<file path="src/rtl/capture_ctrl.sv">
// capture_ctrl: trigger-driven capture sequencer for the oscilloscope sample buffer.
// Keeps a programmable pre-trigger history in a circular RAM, then streams it out oldest-first.
//
// state | meaning
// IDLE  | waiting for arm
// FILL  | collecting the pre-trigger history, triggers ignored
// ARMED | circular writing, waiting for a qualified trigger sample
// POST  | writing the post-trigger remainder of the buffer
// READ  | streaming the capture out over valid/ready
module capture_ctrl #(
  parameter int DATA_WIDTH = 12,
  parameter int MEM_SIZE   = 256,
  parameter int ADDR_WIDTH = 8
) (
  input  logic                  clk_i,
  input  logic                  rst_i,
  input  logic                  arm_i,
  input  logic                  abort_i,
  input  logic                  sample_valid_i,
  input  logic                  trig_i,
  input  logic [ADDR_WIDTH-1:0] pre_trig_i,
  output logic                  ram_w_en_o,
  output logic [ADDR_WIDTH-1:0] ram_w_addr_o,
  output logic [ADDR_WIDTH-1:0] ram_r_addr_o,
  output logic                  rd_valid_o,
  input  logic                  rd_ready_i,
  output logic                  rd_last_o,
  output logic [ADDR_WIDTH-1:0] trig_addr_o,
  output logic                  busy_o,
  output logic                  done_o
);

  typedef enum logic [2:0] {IDLE, FILL, ARMED, POST, READ} state_t;

  localparam logic [ADDR_WIDTH-1:0] ADDR_MAX = ADDR_WIDTH'(MEM_SIZE - 1);
  localparam logic [ADDR_WIDTH:0]   DEPTH    = (ADDR_WIDTH + 1)'(MEM_SIZE);

  state_t state, state_d;

  logic [ADDR_WIDTH-1:0] wr_ptr, pre_q, fill_cnt, rd_cnt;
  logic [ADDR_WIDTH-1:0] pre_clamp, fill_cnt_inc;
  logic [ADDR_WIDTH:0]   post_cnt, post_cnt_inc, post_len;
  logic wr_state, do_arm, fill_ends, trig_hit, trig_ends, post_ends, rd_accept, rd_end;

  // DATA_WIDTH only documents the RAM word the addresses index; the clamp matters
  // only if the address field is wider than the buffer.
  if (MEM_SIZE < (1 << ADDR_WIDTH) && DATA_WIDTH > 0) begin : g_clamp
    assign pre_clamp = (pre_trig_i > ADDR_MAX) ? ADDR_MAX : pre_trig_i;
  end else begin : g_no_clamp
    assign pre_clamp = pre_trig_i;
  end

  always_comb begin
    fill_cnt_inc = fill_cnt + 1'b1;
    post_cnt_inc = post_cnt + 1'b1;
    post_len     = DEPTH - {1'b0, pre_q};
    wr_state     = (state == FILL) || (state == ARMED) || (state == POST);
    ram_w_en_o   = sample_valid_i && wr_state && !abort_i;
    do_arm       = (state == IDLE) && arm_i && !abort_i;
    fill_ends    = (state == FILL) && ram_w_en_o && (fill_cnt_inc == pre_q);
    trig_hit     = (state == ARMED) && ram_w_en_o && trig_i;
    trig_ends    = trig_hit && (post_len == (ADDR_WIDTH + 1)'(1));
    post_ends    = (state == POST) && ram_w_en_o && (post_cnt_inc == post_len);
    rd_accept    = (state == READ) && rd_ready_i && !abort_i;
    rd_end       = rd_accept && (rd_cnt == ADDR_MAX);

    state_d = state;
    case (state)
      IDLE:    if (arm_i) state_d = (pre_trig_i == '0) ? ARMED : FILL;
      FILL:    if (fill_ends) state_d = ARMED;
      ARMED:   if (trig_hit) state_d = trig_ends ? READ : POST;
      POST:    if (post_ends) state_d = READ;
      READ:    if (rd_end) state_d = IDLE;
      default: state_d = IDLE;
    endcase
    if (abort_i) state_d = IDLE;
  end

  assign ram_w_addr_o = wr_ptr;
  assign rd_valid_o   = (state == READ);
  assign rd_last_o    = (state == READ) && (rd_cnt == ADDR_MAX);
  assign busy_o       = (state != IDLE);

  always_ff @(posedge clk_i or posedge rst_i) begin
    if (rst_i) begin
      state        <= IDLE;
      wr_ptr       <= '0;
      pre_q        <= '0;
      fill_cnt     <= '0;
      post_cnt     <= '0;
      rd_cnt       <= '0;
      ram_r_addr_o <= '0;
      trig_addr_o  <= '0;
      done_o       <= 1'b0;
    end else begin
      state  <= state_d;
      done_o <= rd_end;

      if (do_arm) begin
        pre_q    <= pre_clamp;
        wr_ptr   <= '0;
        fill_cnt <= '0;
      end

      if (ram_w_en_o) wr_ptr <= wr_ptr + 1'b1;
      if ((state == FILL) && ram_w_en_o) fill_cnt <= fill_cnt_inc;

      // Trigger address comes from wr_ptr here: trig_addr_o is not yet updated.
      if (trig_hit) begin
        trig_addr_o <= wr_ptr;
        post_cnt    <= (ADDR_WIDTH + 1)'(1);
        if (trig_ends) begin
          ram_r_addr_o <= wr_ptr - pre_q;
          rd_cnt       <= '0;
        end
      end

      if ((state == POST) && ram_w_en_o) begin
        post_cnt <= post_cnt_inc;
        if (post_ends) begin
          ram_r_addr_o <= trig_addr_o - pre_q;
          rd_cnt       <= '0;
        end
      end

      if (rd_accept) begin
        ram_r_addr_o <= ram_r_addr_o + 1'b1;
        rd_cnt       <= rd_cnt + 1'b1;
      end
    end
  end

endmodule

</file>
<file path="config.mk">
export PLATFORM = ihp-sg13g2
export DESIGN_NAME = capture_ctrl
export DESIGN_NICKNAME = d
export VERILOG_FILES = /design/src/rtl/capture_ctrl.sv
export SDC_FILE = /design/constraint.sdc
export NUM_CORES = 1
export LEC_CHECK = 0
export ABC_AREA = 1
export BUFFER_PORTS_ARGS = -buffer_cell sg13g2_buf_4
export CORE_UTILIZATION = 60
export CTS_BUF_LIST = sg13g2_buf_16
export DETAILED_ROUTE_END_ITERATION = 12
export GPL_TIMING_DRIVEN = 0
export PLACE_DENSITY = 0.83
export RECOVER_POWER = 50
export SYNTH_ARGS = -nofsm -noshare
export SYNTH_HDL_FRONTEND = slang
export SYNTH_SLANG_ARGS = --single-unit
</file>
<file path="constraint.sdc">
create_clock -name clk_i -period 2.2 [get_ports clk_i]
set_input_delay 0.44 -clock clk_i [delete_from_list [all_inputs] [get_ports clk_i]]
set_output_delay 0.44 -clock clk_i [all_outputs]
set_load 0.1 [all_outputs]
</file>
* Word level (Yosys, flattened, before mapping) *
Cells that the tools add are included.

storage, ports and cells
  logic and storage cells = 79
  memories = 0
  RAM bits = 0
  bits in read-only memories = 0
  bits in latches = 0
  register bits after elaboration = 61

cells by class
  reduce and logical (&&, ||, !) cells = 25
  multiply operators = 0
  $add $sub $neg = 8
  multiplexer cells = 24
  magnitude comparators = 0
  equal/unequal tests = 13
  bitwise operators = 0
  shift operators = 0
  divide/modulo/power cells = 0

operators by type and width
  kind                                              number
  2-to-1 mux 8 bit                                  13
  adder 8 x 1 -> 8 bit (second input constant)      4
  2-to-1 mux 3 bit                                  7
  2-to-1 mux 9 bit                                  2
  subtractor 8 bit                                  2
  logical AND 1 bit                                 15
  one-hot mux 3 bit (5 select lines)                1
  != test 3 bit (second input constant)             4
  adder 9 x 1 -> 9 bit (second input constant)      1
  == test 9 x 1 -> 1 bit (second input constant)    1
  == test 9 bit                                     1
  subtractor 9 x 8 -> 9 bit (first input constant)  1
  == test 8 bit                                     1
  == test 8 bit (second input constant)             1
  logical NOT 8 bit                                 1
  == test 3 x 2 -> 1 bit (second input constant)    2
  nonzero test 2 bit                                3
  AND reduction 5 bit                               1
  == test 3 x 1 -> 1 bit (second input constant)    1
  == test 3 bit (second input constant)             1
  logical NOT 3 bit                                 1
  != test 3 x 2 -> 1 bit (second input constant)    1
  nonzero test 3 bit                                1
  logical OR 1 bit                                  2
  2 further kinds                                   2

* Longest topological paths before layout *
Gate-level depths: netlist of run 1.

  depth in word-level cells = 13
  gate-level depth with buffers = 16
  gate-level depth less buffers = 15

* Least setup slack after synthesis of run 1 *
No wires, ideal clock.

  path kind = input to register
  start = input abort_i
  end = register ram_r_addr_o[0]
  data required time = 2072 ps
  setup slack = -248 ps
  arrival = 2321 ps
  path buffers = 2
  cell stages on the path = 10
  cell sequence = buf_4 > nor4_2 > nand2_1 > nor2b_1 > buf_4 > nand3b_1 > nor4_1 > nor3_2 > nand2_1 > nand3_1

between the ends
  word-level cells in the longest chain between the ends = 10

ends and longest elaborated chain
  what                            RTL line  source
  start: declaration              18        input logic abort_i,
  logical NOT 1 bit (*)           58        ram_w_en_o = sample_valid_i && wr_state && !abort_i;
  logical AND 1 bit (*)           58
  via ram_w_en_o                  22        output logic ram_w_en_o,
  logical AND 1 bit (2 in a row)  61        trig_hit = (state == ARMED) && ram_w_en_o && trig_i;
  logical AND 1 bit               62        trig_ends = trig_hit && (post_len == (ADDR_WIDTH + 1)'(1));
  2-to-1 mux 8 bit                112       if (trig_ends) begin
  2-to-1 mux 8 bit                109       if (trig_hit) begin
  2-to-1 mux 8 bit                120       if (post_ends) begin
  2-to-1 mux 8 bit (*)            118       if ((state == POST) && ram_w_en_o) begin
  2-to-1 mux 8 bit (*)            126       if (rd_accept) begin
  end signal: assignment          113       ram_r_addr_o <= wr_ptr - pre_q;
  end signal: assignment          121       ram_r_addr_o <= trig_addr_o - pre_q;
  end signal: assignment          127       ram_r_addr_o <= ram_r_addr_o + 1'b1;
  end: declaration                24        output logic [ADDR_WIDTH-1:0] ram_r_addr_o,

The timed path passes the listed nets; every way through them passes the cells marked *.
A chain may end at the register's enable or synchronous reset.

* Worst setup path after layout of run 1 *
  start = input sample_valid_i
  end = register ram_r_addr_o[5]

between the ends
  word-level cells in the longest chain between the ends = 10

ends and longest elaborated chain
  what                                RTL line  source
  start: declaration                  19        input logic sample_valid_i,
  logical AND 1 bit (*) (2 in a row)  58
  logical AND 1 bit (2 in a row)      61
  logical AND 1 bit                   62
  2-to-1 mux 8 bit                    112
  2-to-1 mux 8 bit                    109
  2-to-1 mux 8 bit                    120
  2-to-1 mux 8 bit (*)                118
  2-to-1 mux 8 bit (*)                126

Mark *: on every way between the ends. The rest lies on a longest branch, timed or not.

==> impl_results.md, run 1 <==
* CTS max path bufs at 2
* PostCTS Resize Cnt at 0
* Critical Path, Cell by Cell: buf_4 -> inv_1 -> nor2_1 -> nand2_2 -> nor3_1 -> nand2_1 -> nor2_1 -> nand3_1 -> nor2_1 -> nand2_1 -> nor2b_1 -> buf_4 -> nor3_2 -> nand2_1 -> nand3_1
* Multi-input gate area at 3550 um^2
* # hold bufs at CTS at 0
* R2r endpoint: rd_cnt[7]
* Routed via count at 3,676
* WL/cell at 23.6 um
* Die Span X at 144 um
* Setup CP Type: primary input to flip-flop
* # rows at 28
* Share of cells above drive strength 1 at 0.0872
* Well Taps at 0
* DR iter-0 viols at 258
* Die ar. at 20,700 um^2
* Hold WC Path Type: flip-flop to flip-flop
* Failing checks: fanout limit
* Syn-to-layout area delta at 19.8%
* Initial antenna violation count at 0
* # DRC at 0
* CTS tree: done
* Slowest stage cell, crit path: nand2_2
* Largest net degree at the start of global routing at 17
* Register area share after synthesis at 0.421
* CTS Root Cell: buf_16
* Rel. slew slack at 0.825
* Die Y at 144 um
* Status: finished, violations left
* Final HPWL DP at 11,000 um
* Storage element area at 2990 um^2
* Worst Path Max Fanout at 8
* Clock Latency Late Sink at 210 ps
* Overflow after GRT at 0
* Final min period at 2000 ps
* Crit. End Element: flip-flop
* Crit. Startpoint: sample_valid_i
* Worst R2R Start: post_cnt[1]
* GP Congestion at 0.505
* Final Hold Viols at 0
* Startpoint Class: primary input
* Peak supply drop at 0.00873 V
* R2r setup slk at 210 ps
* Filler Cells Inserted at 509
* Total detailed-routing wirelength at 14,400 um
* # port buffers at 42
* Post-Syn Nets at 543
* Cell Area, Synth at 7090 um^2
* Clk pin slew, worst setup/hold paths at 20 ps
* Max Slew Vio Count at 0
* Mapped Cells at 528
* Commonest non-fill, non-tap cell in the layout: nand2_1
* Antenna-violating nets left at 0
* Worst Max-Slew Pin Slew at 438 ps
* Syn_area_per_cell at 13.4 um^2
* Leakage at 246 nW
* Area after DPL at 7890 um^2
* CP arrival at 2070 ps
* PwrDens at 608 nW/um^2
* Vias per Instance at 6.05
* Worst clock skew at 7.25 ps
* Num CTS Buffers at 17
* Setup_tns at 0 ps
* Period utilization at 0.908
* Ant. Diodes at 0
* FF+latch count, synth at 61
* Clk sinks at 61
* Number of global-route vias before repair at 3,624
* Synth cell types at 32
* Max Cap Violations at 0
* Fmax at 501 MHz
* Post-CTS setup buffers at 0
* End of the critical path: ram_r_addr_o[5]
* Initial Util at 0.620
* Crit-path max cell delay at 210 ps
* Total track usage at 0.101
* Fin nets at 622
* Core footprint at 11,400 um^2
* Finished Cell Area at 8500 um^2
* Yosys warnings at 1
* Finish-stage setup viols at 0
* I/O Pins at 44
* Most frequent cells in the layout: nand2_1 (105), inv_1 (74), dfrbpq_1 (61)
* RSZ-0062 raised after global routing: false
* Max-fanout violation count at 1
* Pre-antenna DRT Iters at 4
* First-pass GRT wire length at 23,000 um
* Worst Reg-to-Reg Cells at 11
* H-tree levels at 4
* CP required at 2280 ps
critical path: cells and delay by family:
kind / cells / cell delay, ps
and+or+nand+nor: 12 / 1380
buffers and inverters: 3 / 230
stage by stage:
step | cells | utilization | worst slack (ps) | hold WS, ps | power (mW)
2_1_floorplan | 528 | - | -160 | 268 | 3.27
3_3_place_gp | 570 | 0.679 | 31.8 | 288 | 3.58
3_5_place_dp | 588 | 0.690 | 75.1 | 291 | 3.67
4_1_cts | 608 | 0.759 | 234 | 303 | 5.23
5_1_grt | 608 | 0.743 | 49.9 | 317 | 5.40
6_report | 608 | 0.743 | 203 | 299 | 5.17
flip-flops by register name, indices dropped and copies added (netlist names):
signal,count
post_cnt,9
fill_cnt,8
pre_q,8
ram_r_addr_o,8
ram_w_addr_o,8
rd_cnt,8
trig_addr_o,8
state,3
done_o,1
synth_stat cells, drive strengths merged:
master / count / area (um^2)
o21ai: 44 / 399
a21oi: 27 / 245
and3: 2 / 25.4
nand3b: 3 / 38.1
nand3: 40 / 363
or2: 1 / 9.07
nor2b: 7 / 63.5
buf: 17 / 180
mux2: 2 / 36.3
xnor2: 40 / 581
inv: 73 / 405
nor4: 6 / 76.2
a21o: 1 / 12.7
nand2: 109 / 798
a22oi: 5 / 54.2
a221oi: 1 / 14.5
nor2: 52 / 385
nand4: 2 / 21.8
xor2: 12 / 174
dfrbpq: 61 / 2990
nor3: 12 / 123
nand2b: 10 / 90.7
and2: 1 / 9.07
metal layers:
layer / up-vias / track usage / share of wire / wire (um)
Metal4: 2 / 0.00565 / 0.053 / 767
Metal2: 1667 / 0.277 / 0.56 / 7990
Metal5: - / 0 / 0.00028 / 4
Metal3: 112 / 0.137 / 0.39 / 5600
Metal1: 1895 / - / - / -
final cells by class:
class                           count  share of cell area
Buffer                             17              0.0248
Timing Repair Buffer               60              0.0658
Inverter                           73              0.0476
Clock inverter                      3             0.00192
Multi-Input combinational cell    377               0.418
Sequential cell                    61               0.352
Clock buffer                       17              0.0907
how the worst min path moves through the flow:
| stage | start | end | slack [ps] | cells past startpoint |
|---|---|---|---|---|
| after global placement | fill_cnt[3] | fill_cnt[3] | 290 | 2 |
| after detailed placement | fill_cnt[3] | fill_cnt[3] | 290 | 2 |
| after global routing | post_cnt[8] | post_cnt[8] | 320 | 2 |
| after CTS | fill_cnt[3] | fill_cnt[3] | 300 | 2 |
| final | fill_cnt[3] | fill_cnt[3] | 300 | 2 |
| after floorplan | fill_cnt[3] | fill_cnt[3] | 270 | 2 |
power by group:
part           switching [mW]  internal [mW]
Combinational            1.16          0.583
Clock                   0.410           1.12
Sequential              0.105           1.80
Total                    1.67           3.49
cell families (layout without fill, tap and decap cells):
family                    count (synthesis)  in the layout  synth area share
and+or+nand+nor                         245            245             0.282
AOI/OAI and AO/OA                        78             78             0.102
DFF                                      61             61             0.421
buffers and inverters                    90            170            0.0824
muxes                                     2              2           0.00512
xor gates and xnor gates                 52             52             0.106
(Power assumes the default switching activity.)
==> run 2, diff against run 1 <==
==> constraint.sdc (replaced) <==
create_clock -name clk_i -period 2.2 [get_ports clk_i]
set_input_delay 0.44 -clock clk_i [delete_from_list [all_inputs] [get_ports clk_i]]
set_output_delay 0.44 -clock clk_i [all_outputs]
set_load 0.01 [all_outputs]
==> run 2 against run 1 <==
Effect of this change: the flow still finishes with violations (fanout limit); routed wire length shrank 3.4%; global-route usage decreased by 0.12 points; sequential cell count unchanged; non-clock buffer count did not move; clock power is essentially flat; sequential share of layout area decreased by 0.29 points; largest power group unchanged.
==> impl_results.md, run 2 (synthesis gave the netlist of run 1 again) <==
* Finish-stage setup viols at 0
* Status: finished, violations left
* Top reg by flops: post_cnt
* Commonest non-fill, non-tap cell in the layout: nand2_1
* Fin nets at 622
* # DRC at 0
* Worst Path Max Fanout at 8
* Die Span X at 144 um
* Initial antenna violation count at 0
* Number of global-route vias before repair at 3,596
* Clock Latency Late Sink at 210 ps
* Num CTS Buffers at 17
* Filler Cells Inserted at 491
* PostCTS Resize Cnt at 0
* Largest net degree at the start of global routing at 17
* CP required at 2290 ps
* Worst clock skew at 8.86 ps
* # hold bufs at CTS at 0
* Core footprint at 11,400 um^2
* Final min period at 2040 ps
* CP arrival at 2120 ps
* # port buffers at 42
* Max Cap Violations at 0
* Finished Cell Area at 8570 um^2
* Post-CTS setup buffers at 0
* Overflow after GRT at 0
* Most frequent cells in the layout: nand2_1 (107), inv_1 (74), dfrbpq_1 (61)
* Max reg flops at 9
* Wire length on Metal3 at 5650 um
* Antenna-violating nets left at 0
* Layout Utilization at 0.750
* CTS tree: done
* RSZ-0062 raised after global routing: false
* Routed via count at 3,732
* Well Taps at 0
* Area after DPL at 7830 um^2
* Initial Util at 0.620
* DR iter-0 viols at 282
* Rel. slew slack at 0.796
* I/O Pins at 44
* Metal2 Wirelength at 7580 um
* Fmax at 491 MHz
* Metal4 wire len at 652 um
* Vias per Instance at 6.14
* H-tree levels at 4
* Ant. Diodes at 0
* Share of cells above drive strength 1 at 0.0789
* Crit. End Element: flip-flop
* WL/cell at 22.8 um
* Setup CP Type: primary input to flip-flop
* Failing checks: fanout limit
* Worst Max-Slew Pin Slew at 512 ps
* Final Hold Viols at 0
* First-pass GRT wire length at 22,800 um
* Hold WC Path Type: flip-flop to flip-flop
* Max-fanout violation count at 1
* Period utilization at 0.925
* Final HPWL DP at 10,600 um
* Total detailed-routing wirelength at 13,900 um
* Pre-antenna DRT Iters at 4
* Die Y at 144 um
* Peak supply drop at 0.00658 V
* Syn-to-layout area delta at 20.8%
* Die ar. at 20,700 um^2
* GP Congestion at 0.503
* # rows at 28
* Total track usage at 0.0995
* PwrDens at 570 nW/um^2
* CTS max path bufs at 2
* Clk pin slew, worst setup/hold paths at 20 ps
* Max Slew Vio Count at 0
* Leakage at 244 nW
* CTS Root Cell: buf_16
* Startpoint Class: primary input
* Clk sinks at 61
==> run 2: where the power goes <==
group / internal [mW] / switching, mW / total, mW
Combinational: 0.610 / 0.849 / 1.46
Clock: 1.12 / 0.413 / 1.53
Sequential: 1.80 / 0.104 / 1.90
==> run 2: metal layers <==
metal   share of wire  vias up  GRT usage
Metal1              -     1896          -
Metal2           0.55     1683      0.269
Metal3           0.41      153      0.143
Metal4          0.047        0   0.000226
Metal5              0        -          0
==> run 2: final timing paths <==
kind                                start              end  slack (ps)  cells past startpoint
max                        sample_valid_i  ram_r_addr_o[3]         160                     12
max reg2reg                      pre_q[2]  ram_r_addr_o[3]         230                     10
max in group asynchronous           rst_i         pre_q[5]         780                      6
min                           fill_cnt[3]      fill_cnt[3]         300                      2
min reg2reg                   fill_cnt[3]      fill_cnt[3]         300                      2
min in group asynchronous           rst_i        rd_cnt[7]         860                      4
==> run 2: area by class of cell <==
cell class / count / area (um^2) / share of cell area
Sequential cell: 61 / 2990 / 0.349
Timing Repair Buffer: 60 / 689 / 0.0805
Clock buffer: 17 / 771 / 0.0900
Multi-Input combinational cell: 377 / 3520 / 0.411
Buffer: 17 / 180 / 0.0210
Inverter: 73 / 405 / 0.0472
Clock inverter: 3 / 16.3 / 0.00191
==> run 2: critical path, stage by stage <==
cell and delay [ps]:
buf_4 60, inv_1 40, nor4_2 160, nand2_1 100
nor2b_1 80, buf_4 110, buf_1 180, nand3b_1 120
nor4_1 420, nor3_2 240, nand2_1 80, nand3_1 80
==> run 2: per-stage QoR <==
stage	setup WS [ps]	hold slack [ps]	std cells	power [mW]	TNS, ps
2_1_floorplan	392	268	528	2.96	0
3_3_place_gp	-79.4	288	570	3.27	-903
3_5_place_dp	-22.9	295	588	3.35	-100
4_1_cts	223	302	608	4.91	0
5_1_grt	40.3	328	608	5.13	0
6_report	164	303	608	4.89	0
==> run 3, diff against run 2 <==
--- a/config.mk
+++ b/config.mk
@@ -7,6 +7,7 @@
 export LEC_CHECK = 0
 export ABC_AREA = 1
 export BUFFER_PORTS_ARGS = -buffer_cell sg13g2_buf_4
+export CORE_ASPECT_RATIO = 0.7
 export CORE_UTILIZATION = 60
 export CTS_BUF_LIST = sg13g2_buf_16
 export DETAILED_ROUTE_END_ITERATION = 12
==> run 3 against run 2 <==
Effect of this change: via count fell by 0.91%; core utilization rose by 1.5 points; worst hold slack got worse by 6.0 ps; global-route usage fell by 0.12 points; clock power barely moved; sequential power barely moved; non-clock buffer count rose by 2; sequential share of layout area fell by 0.18 points; largest cell class unchanged; count of clock-buffer cells in the layout did not move; die area rose by 0.59%; the flow still finishes with violations (fanout limit).
==> impl_results.md, run 3 (synthesis gave the netlist of run 1 again) <==
* Metal2 Wirelength at 6880 um
* Max Cap Violations at 0
* Fmax at 497 MHz
* Top reg by flops: post_cnt
* Die Y at 126 um
* Peak supply drop at 0.00841 V
* Startpoint Class: flip-flop
* Well Taps at 0
* Failing checks: fanout limit
* CTS max path bufs at 2
* Vias per Instance at 6.06
* Worst Max-Slew Pin Slew at 326 ps
* CTS Root Cell: buf_16
* Die Span X at 165 um
* Overflow after GRT at 0
* Fin nets at 624
* Initial antenna violation count at 0
* Syn-to-layout area delta at 21.5%
* Pre-antenna DRT Iters at 4
* Max reg flops at 9
* CP arrival at 2090 ps
* Share of cells above drive strength 1 at 0.0852
* # hold bufs at CTS at 0
* Status: finished, violations left
* RSZ-0062 raised after global routing: false
* Antenna-violating nets left at 0
* Final HPWL DP at 11,300 um
* PwrDens at 567 nW/um^2
* First-pass GRT wire length at 22,900 um
* Leakage at 226 nW
* Final min period at 2010 ps
* GP Congestion at 0.525
* Num CTS Buffers at 17
* Worst hold slack at 297 ps
* Total detailed-routing wirelength at 14,500 um
* Placed insts at 588
* Uppermost layer routed: Metal5
* Clk pin slew, worst setup/hold paths at 20 ps
* Clock Latency Late Sink at 210 ps
* Crit. End Element: flip-flop
* # DRC at 0
* Core footprint at 11,300 um^2
* Worst R2R Start: post_cnt[1]
* Die ar. at 20,800 um^2
* Pre-CTS setup slack at -458 ps
* Setup_tns at 0 ps
* Max-fanout violation count at 1
* Final Hold Viols at 0
* Rel. slew slack at 0.870
* Worst Path Max Fanout at 8
* Hold WC Path Type: flip-flop to flip-flop
* Layout Cells excl Fill at 610
* Clk sinks at 61
* Period utilization at 0.915
* Routed via count at 3,698
* Setup CP Type: flip-flop to flip-flop
* Ant. Diodes at 0
* Area after DPL at 7830 um^2
* Initial Util at 0.629
* Largest net degree at the start of global routing at 17
* I/O Pins at 44
* DR iter-0 viols at 223
* Finished Cell Area at 8610 um^2
* Filler Cells Inserted at 501
* Crit. Startpoint: post_cnt[1]
* Post-route setup slack at 186 ps
* H-tree levels at 4
* # rows at 23
* Beginning of the worst hold path: fill_cnt[3]
* Total track usage at 0.0983
* CTS tree: done
* Max Slew Vio Count at 0
* Commonest non-fill, non-tap cell in the layout: nand2_1
* Wire length on Metal3 at 6950 um
* Multi-input gate area at 3530 um^2
* Storage element area at 2990 um^2
* Number of global-route vias before repair at 3,647
* Metal4 wire len at 579 um
* Worst clock skew at 4.17 ps
* Finish-stage setup viols at 0
* Most frequent cells in the layout: nand2_1 (106), inv_1 (74), dfrbpq_1 (61)
* WL/cell at 23.7 um
* CP required at 2270 ps
* # port buffers at 42
[run 3: area by class of cell]
cell class / instances / share of cell area
buffer: 17 / 0.0209
sequential: 61 / 0.347
multi-input combinational: 377 / 0.410
timing repair buffer: 62 / 0.0836
inverter: 73 / 0.0470
clock buffer: 17 / 0.0895
clock inverter: 3 / 0.00190
[run 3: repair_timing]
item | CTS | global route
pin swaps | 1 | 1
setup endpoints to repair | 15 | 19
hold endpoints to repair | 0 | 0
gates resized for setup | 2 | 2
setup buffers | 1 | 1
[run 3: power breakdown]
| part | switching [mW] | internal (mW) |
|---|---|---|
| Sequential | 0.110 | 1.80 |
| Clock | 0.407 | 1.12 |
| Combinational | 0.847 | 0.611 |
| Total | 1.36 | 3.52 |
[run 3: through the flow]
| step | total power, mW | util |
|---|---|---|
| finish | 4.89 | 0.765 |
| global route | 5.11 | 0.765 |
| CTS | 4.90 | 0.767 |
| detailed placement | 3.35 | 0.695 |
| global placement | 3.28 | 0.684 |
| floorplan | 2.96 | - |
[run 3: worst paths after layout]
| check | cells past startpoint | slack, ps | end |
|---|---|---|---|
| worst min-delay path | 2 | 300 | fill_cnt[3] |
| min in group asynchronous | 4 | 890 | pre_q[6] |
| worst min register to register | 2 | 300 | fill_cnt[3] |
| max in group asynchronous | 6 | 700 | ram_r_addr_o[7] |
| worst max register to register | 11 | 190 | rd_cnt[3] |
| worst max-delay path | 11 | 190 | rd_cnt[3] |
[run 3: worst max-delay path, cell delays in order, from the launching register on]
cell      delay, ps
dfrbpq_1        210
nand3_1         190
nor2_2          140
nand3_1         190
nand3b_1        160
xor2_1          220
xor2_1          130
nor2b_1         100
buf_4           100
nor3_2          230
inv_4           100
o21ai_1         110
[run 3: per-layer routing]
layer / track usage / up-vias
Metal4: 0.00131 / 5
Metal1: - / 1900
Metal5: 0 / -
Metal2: 0.228 / 1685
Metal3: 0.169 / 108
